$ cat src/rtl/spi_nor_responder.sv
// spi_nor_responder
// Flash-side responder for the APB-to-SPI controller's byte-lane frame:
// one command byte, three address bytes (MSB first), four data bytes.
// Writes are committed into a small word array, and reads return the stored
// word one byte per s_clk period on s_miso.

module spi_nor_responder #(
    parameter int AW = 4
) (
    input  logic       p_clk,
    input  logic       p_reset,
    input  logic       s_clk,
    input  logic       s_css,
    input  logic [7:0] s_mosi,
    output logic [7:0] s_miso,
    output logic       wr_done,
    output logic       rd_done,
    output logic       cmd_err
);

    localparam int DEPTH = 1 << AW;

    localparam logic [2:0] ST_IDLE   = 3'd0;
    localparam logic [2:0] ST_CMD    = 3'd1;
    localparam logic [2:0] ST_ADDR   = 3'd2;
    localparam logic [2:0] ST_RDATA  = 3'd3;
    localparam logic [2:0] ST_WDATA  = 3'd4;
    localparam logic [2:0] ST_DONE   = 3'd5;
    localparam logic [2:0] ST_IGNORE = 3'd6;

    localparam logic [7:0] CMD_READ  = 8'h01;
    localparam logic [7:0] CMD_WRITE = 8'h02;

    logic          s_clk_q;
    logic          rise;
    logic [2:0]    state;
    logic [2:0]    bidx;
    logic          is_read;
    // Only the low AW bits of the 24-bit address select a word. Shifting the
    // address bytes through an AW-bit register drops the upper bits as they
    // arrive, which gives the modulo-2^AW wrap directly.
    logic [AW-1:0] addr_idx;
    logic [AW-1:0] idx_next;
    logic [23:0]   wbuf;
    logic [23:0]   rbuf;
    logic [31:0]   rd_word;
    logic [31:0]   wr_word;
    logic          commit;
    logic [31:0]   mem [DEPTH];

    // Chip select is folded into the edge detect, so a rise coinciding with
    // s_css going high is dropped.
    assign rise     = s_clk & ~s_clk_q & ~s_css;
    assign idx_next = AW'({addr_idx, s_mosi});
    assign rd_word  = mem[idx_next];
    assign wr_word  = {wbuf, s_mosi};
    assign commit   = rise && (state == ST_WDATA) && (bidx == 3'd7);

    // Previous s_clk sample for rising-edge detection.
    always_ff @(posedge p_clk or posedge p_reset) begin
        if (p_reset) begin
            s_clk_q <= 1'b0;
        end else begin
            s_clk_q <= s_clk;
        end
    end

    // Frame byte index: cleared between frames, saturates at the last byte.
    always_ff @(posedge p_clk or posedge p_reset) begin
        if (p_reset) begin
            bidx <= 3'd0;
        end else if (s_css) begin
            bidx <= 3'd0;
        end else if (rise && (bidx != 3'd7)) begin
            bidx <= bidx + 3'd1;
        end
    end

    // Frame decoder: command, address and data phases, s_miso and pulses.
    always_ff @(posedge p_clk or posedge p_reset) begin
        if (p_reset) begin
            state    <= ST_IDLE;
            is_read  <= 1'b0;
            addr_idx <= '0;
            wbuf     <= '0;
            rbuf     <= '0;
            s_miso   <= 8'h00;
            wr_done  <= 1'b0;
            rd_done  <= 1'b0;
            cmd_err  <= 1'b0;
        end else begin
            wr_done <= 1'b0;
            rd_done <= 1'b0;
            cmd_err <= 1'b0;
            if (s_css) begin
                state  <= ST_IDLE;
                s_miso <= 8'h00;
            end else if (rise) begin
                case (state)
                    ST_IDLE: begin
                        if (s_mosi == CMD_READ) begin
                            state   <= ST_CMD;
                            is_read <= 1'b1;
                        end else if (s_mosi == CMD_WRITE) begin
                            state   <= ST_CMD;
                            is_read <= 1'b0;
                        end else begin
                            state   <= ST_IGNORE;
                            cmd_err <= 1'b1;
                        end
                    end
                    ST_CMD: begin
                        addr_idx <= idx_next;
                        state    <= ST_ADDR;
                    end
                    ST_ADDR: begin
                        addr_idx <= idx_next;
                        if (bidx == 3'd3) begin
                            if (is_read) begin
                                state  <= ST_RDATA;
                                rbuf   <= rd_word[23:0];
                                s_miso <= rd_word[31:24];
                            end else begin
                                state <= ST_WDATA;
                            end
                        end
                    end
                    ST_RDATA: begin
                        case (bidx)
                            3'd4: s_miso <= rbuf[23:16];
                            3'd5: s_miso <= rbuf[15:8];
                            3'd6: begin
                                s_miso  <= rbuf[7:0];
                                rd_done <= 1'b1;
                            end
                            3'd7: state <= ST_DONE;
                            default: ;
                        endcase
                    end
                    ST_WDATA: begin
                        wbuf <= wr_word[23:0];
                        if (bidx == 3'd7) begin
                            state   <= ST_DONE;
                            wr_done <= 1'b1;
                        end
                    end
                    default: ;
                endcase
            end
        end
    end

    // Word array: cleared on reset, written once the 4th data byte arrives.
    always_ff @(posedge p_clk or posedge p_reset) begin
        if (p_reset) begin
            for (int i = 0; i < DEPTH; i++) begin
                mem[i] <= 32'h0;
            end
        end else if (commit) begin
            mem[addr_idx] <= wr_word;
        end
    end

endmodule

$ cat config.mk
export PLATFORM = ihp-sg13g2
export DESIGN_NAME = spi_nor_responder
export DESIGN_NICKNAME = d
export VERILOG_FILES = /design/src/rtl/spi_nor_responder.sv
export SDC_FILE = /design/constraint.sdc
export NUM_CORES = 1
export LEC_CHECK = 0
export BUFFER_PORTS_ARGS = -buffer_cell sg13g2_buf_2
export CAP_MARGIN = 20
export CORE_MARGIN = 25
export CORE_UTILIZATION = 60
export CTS_BUF_LIST = sg13g2_buf_8
export CTS_CLUSTER_DIAMETER = 100
export DETAILED_ROUTE_END_ITERATION = 6
export PLACE_DENSITY_LB_ADDON = 0.05
export SYNTH_ARGS = -nofsm -noshare
export SYNTH_HDL_FRONTEND = slang
export SYNTH_SLANG_ARGS = --single-unit
$ cat constraint.sdc
create_clock -name p_clk -period 14.5 [get_ports p_clk]
set_clock_uncertainty 0.15 [all_clocks]
set_input_delay 0.725 -clock p_clk [delete_from_list [all_inputs] [get_ports p_clk]]
set_output_delay 0.725 -clock p_clk [all_outputs]
set_load 0.005 [all_outputs]
## Yosys cells after proc, flatten, opt, wreduce, memory -nomap -nowiden

Index checks and enable logic that the tools add are counted.

| operators by class | value |
|---|---|
| $add $sub $neg | 1 |
| $lt $le $gt $ge | 3 |
| eq/ne operators | 16 |
| muxes and demuxes | 37 |
| bitwise gates (word level) | 6 |
| reductions and logical operators | 18 |

Operators with widths:

| operator | number |
|---|---|
| bitwise mux 512 bit | 1 |
| binary-select mux 32 bit (select 4 bit) | 1 |
| demux 32 bit (select 4 bit) | 1 |
| 2-to-1 mux 32 bit | 3 |
| 2-to-1 mux 8 bit | 4 |
| 2-to-1 mux 3 bit | 9 |
| one-hot mux 8 bit (3 select lines) | 1 |
| one-hot mux 8 bit (2 select lines) | 1 |
| == test 3 bit, second input constant | 5 |
| 2-to-1 mux 1 bit | 15 |
| one-hot mux 3 bit (4 select lines) | 1 |
| >= comparator 5 bit, second input constant | 2 |
| NOT 4 -> 5 bit | 2 |
| AND reduction 5 bit | 2 |
| == test 3 x 2 -> 1 bit, second input constant | 3 |
| != test 3 bit, second input constant | 3 |
| == test 8 x 1 -> 1 bit, second input constant | 1 |
| == test 8 x 2 -> 1 bit, second input constant | 1 |
| AND reduction 4 bit | 2 |
| AND reduction 3 bit | 2 |
| nonzero test 2 bit | 3 |
| < comparator 5 x 1 -> 1 bit, second input constant | 1 |
| != test 5 x 2 -> 1 bit, second input constant | 1 |
| nonzero test 5 bit | 1 |
| other kinds (9) | 15 |

| storage, ports and cells | value |
|---|---|
| register bits | 583 |
| input port bits | 12 |
| output and inout bits | 11 |
| word-level logic and storage cells | 108 |

## Longest topological paths before layout

| logic depth | value |
|---|---|
| word-level depth | 9 |
| mapped depth | 10 |
| mapped depth without buffers | 5 |

## Least setup slack after synthesis

OpenSTA, ideal clock, no wires.

| timing path | value |
|---|---|
| kind | in2reg |
| start point | input s_clk |
| end point | register mem[128] in the netlist's numbering |
| library setup time | 0.122 ns |
| arrival time | 1.792 ns |
| required time | 14.228 ns |
| setup slack | 12.436 ns |
| cell stages on the path | 9 |
| path buffers | 4 |
| cells stage by stage | nor2b_2 -> buf_4 -> nand4_1 -> buf_4 -> nor4_2 -> and3_1 -> buf_8 -> buf_8 -> mux2_1 |

| between the ends | value |
|---|---|
| cells in the longest elaborated chain, start to end | 4 |

RTL lines:

| what | RTL line | text |
|---|---|---|
| start: declaration | 12 | `input logic s_clk,` |
| bitwise AND 1 bit (2 in a row) | 53 | `assign rise = s_clk & ~s_clk_q & ~s_css;` |
| logical AND 1 bit (2 in a row) | 57 | `assign commit = rise && (state == ST_WDATA) && (bidx == 3'd7);` |
| end signal: indexed assignment | 160 | `mem[addr_idx] <= wr_word;` |
| end: declaration | 49 | `logic [31:0] mem [DEPTH];` |

Every way passes these cells.
A chain may end at the register's enable or synchronous reset.

## Worst setup path in the final report

| timing path | value |
|---|---|
| start point | input s_clk |
| end point | register mem[463] in the netlist's numbering |

The elaborated chain is that of the path after synthesis.

==> results.md <==
- The flow ran to the end, but the final reports show violations.
- The checks that failed: fanout limit.
- The largest individual stage delay along the critical path comes from the cell nand4_1.
- Buffers placed on the I/O ports in this run total 22.
- The antenna cell count is 0.
- The first global-routing pass estimated about 130,000 um of wire.
- The max-cap check violation count is 0.
- The instance area after placement is between 40,000 and 50,000 um2.
- For this design, the sink count on the clock tree is 583.
- The total grt overflow is 0.
- The total wirelength of the detailed-routed design is just under 90,000 um.
- Of the available clock period, the critical path in the final layout requires 0.2167.
- The largest fanout of any net on the critical path is 8.
- The critical path in this run is classified as in -> reg.
- The number of antenna violations at the first check in global routing is 0.
- At the pin with the least slew margin, the transition time is around 0.73 ns.
- The flow inserted 0 tap cells.
- The tightest min-delay check is of the reg -> reg type.
- The routed layout has 15,210 vias.
- At the end of routability-driven placement, the weighted congestion stood at between 0.4 and 0.5.
- Prior to clock tree synthesis, the placed netlist has a worst setup slack of 11.02 ns.
- The power per standard cell area is approximately 63 nW/um2.
- The largest net degree at the start of global routing is 17.
- The post-route standard cell area excluding fillers is about 52,000 um2.
- The synthesized area per cell is 27.47 um2.
- The max-fanout violation count was 1.
- Data arrives at the worst endpoint at ~3.2 ns.
- The clock transition at the register clock pins on the worst setup and hold paths after CTS is 0.03 ns.
- The via count of the first global-routing pass is between 15,000 and 20,000.
- The initial DRC count is 760.
- In this run the core area contains 75 standard-cell rows.
- Traced cell by cell, the critical path runs through buf_2 -> nor2b_2 -> nand4_1 -> nor4_2 -> nand2_2 -> buf_1 -> buf_1 -> buf_1 -> mux2_1.
- Leaving out fill and tap cells, the most frequent cells in the layout are 591 x mux2_1, 583 x dfrbpq_1, 304 x buf_1.
- For this run, the leading register cell type out of synthesis is dfrbpq_1.
- The first detailed-routing pass ran for 4 iterations.
- Timing would allow up to about 320 MHz.
- Once the clock tree was built, the setup fixing pass inserted 0 buffers.
- The average vias per placed instance is approximately 7.5.
- The design draws approximately 3200 uW.
- TritonCTS built the clock tree.
- For this run, the register share of the synthesized area comes to 0.5728.
- The synthesized netlist cell count is around 1,800.
- The die outline area is 114,400 um2.
- Setup violations remaining at the end of the flow were counted as 0.
- The initial utilization of the core area, before any placement, comes to 0.6117.
- In the routed design, unresolved DRC markers number 0.
- The number of H-tree levels is 4.
- Counting distinct cell types in the post-synthesis netlist gives 37.
- In this run the remaining antenna-violating nets after routing total 0.
- Dividing the detail-routed wire length by the instance count gives about 43 um.
- In the global route stage, overall resource usage came out at 0.09968.
- Buffers inserted during clock tree synthesis total 90.
- The count of instances resized after the clock tree is built is 0.
- The largest single stage delay on the critical path is about 0.6 ns.
- When the netlist entered floorplanning its net count stood at approximately 1,800.
- The worst pin sits at a relative slew slack of 0.7097.
- For this run, the number of Yosys warnings is 1.
- CTS placed an instance of buf_8 at the clock tree root.
- The worst hold margin is 0.1442 ns.
- By instance count, the cell type seen most on the critical path is buf_1.
- The floorplan step set the die width to between 300 and 400 um.
- The library cell used most frequently in the layout, excluding fill and tap cells, is mux2_1.
- The leakage power summed over all cells is about 2.2 uW.
- Across the VDD grid, the largest voltage drop is 696.4 uV.
- The number of synthesized register bits is about 580.
- The kind of end point of the critical path is a flop.
- The number of nets in the finished design is 2,032.
- The final total negative setup slack is 0 ns.
- The die boundary height is 338.3 um.
- The combined area of all synthesized cells is between 40,000 and 50,000 um2.
- The nature of the critical path startpoint is a primary input.
- From synthesis to final layout, the design area changed by 3.482%.
- The latest clock arrival within the worst-skew pair is between 0.3 and 0.4 ns.
- The number of primary I/O pins is 23.
- The post-DP HPWL is 63,230 um.
- The number of fill cells in the layout is approximately 3,500.
- The count of endpoints failing hold in the final timing report was 0.
- The clock period could shrink to 3.142 ns.
- Setup repair after global routing left no endpoint under its margin.
- After floorplanning, the core was sized to cover between 80,000 and 90,000 um2.
- The clock passes through at most 3 buffers.
- The final critical-path setup slack is 11.36 ns.
- The quantity of hold-fixing buffers added after cts is 0.
- The share of final-layout standard cells stronger than drive strength 1 is 0.06466.
- For the worst setup path, the data required time is ~15 ns.
- The number of pins with negative max-slew slack in the final report came to 0.
[path summary, 6_finish.rpt]
check,end,slack [ns],start,cells after the start
max,mem[463]$_DFFE_PP0P_,11.36,s_clk,9
min,mem[97]$_DFFE_PP0P_,0.14,mem[97]$_DFFE_PP0P_,2
max reg2reg,mem[463]$_DFFE_PP0P_,11.54,state[1]$_DFFE_PP0P_,8
min reg2reg,mem[97]$_DFFE_PP0P_,0.14,mem[97]$_DFFE_PP0P_,2
max in group asynchronous,mem[450]$_DFFE_PP0P_,11.77,p_reset,10
min in group asynchronous,mem[233]$_DFFE_PP0P_,0.73,p_reset,3
[per-stage QoR]
| stage | std cells | utilization |
|---|---|---|
| 2_1_floorplan | 1815 | - |
| 3_3_place_gp | 1928 | 0.6049 |
| 3_5_place_dp | 1928 | 0.6049 |
| 4_1_cts | 2026 | 0.6330 |
| 5_1_grt | 2026 | 0.6330 |
| 6_report | 2026 | 0.6330 |
[report_power, final]
group          switching, uW  internal [uW]  total [uW]
Clock                    395            492         889
Combinational           81.7           63.1         145
Sequential              16.3           2190        2210
Total                    493           2750        3240
[cell type report]
cell class | instances | area, um2 | area share
Timing Repair Buffer | 326 | 2406 | 0.04663
Multi-Input combinational cell | 987 | 18160 | 0.3520
Clock inverter | 1 | 5.443 | 0.0001055
Clock buffer | 97 | 2288 | 0.04434
Sequential cell | 583 | 28560 | 0.5535
Inverter | 32 | 174.2 | 0.003376
[critical path: cells and delay by family]
| kind | cells | cell delay (ns) |
|---|---|---|
| simple gates | 4 | 1.38 |
| mux | 1 | 0.18 |
| buf+inv | 4 | 0.92 |
[metal layers]
layer,global-route usage,vias to the layer above,wire [um],share of wire
Metal1,-,7576,-,-
Metal5,0,-,106,0.0012
Metal3,0.1649,174,39940,0.46
Metal2,0.2387,7458,45820,0.52
Metal4,0.002352,6,1539,0.018
[Yosys cell counts, types with 7 or more instances]
cell type,instances,share of area
mux2_1,591,0.22
dfrbpq_1,583,0.57
mux4_1,127,0.097
buf_1,109,0.016
o21ai_1,62,0.011
buf_2,32,0.0058
inv_1,32,0.0035
nand2_1,32,0.0047
buf_8,31,0.015
nand2b_1,30,0.0055
a22oi_1,25,0.0054
buf_4,23,0.0067
nand3_1,21,0.0038
buf_16,18,0.016
nor2_1,16,0.0023
nand4_1,12,0.0026
or2_1,11,0.0020
or3_1,8,0.0020
nor3_1,7,0.0013
[state kept, by name, indices dropped and copies added (netlist names)]
name,count
addr_idx,4
bidx,3
cmd_err,1
is_read,1
mem,512
rbuf,24
rd_done,1
s_clk_q,1
s_miso,8
state,3
wbuf,24
wr_done,1
[cells by family after synthesis]
kind of cell / synth area share
mux: 0.3121
flops: 0.5728
buf+inv: 0.06292
simple gates: 0.03202
compound gates: 0.01927
xor+xnor: 0.0008733
Note: power is estimated with default switching activity, not from simulation.
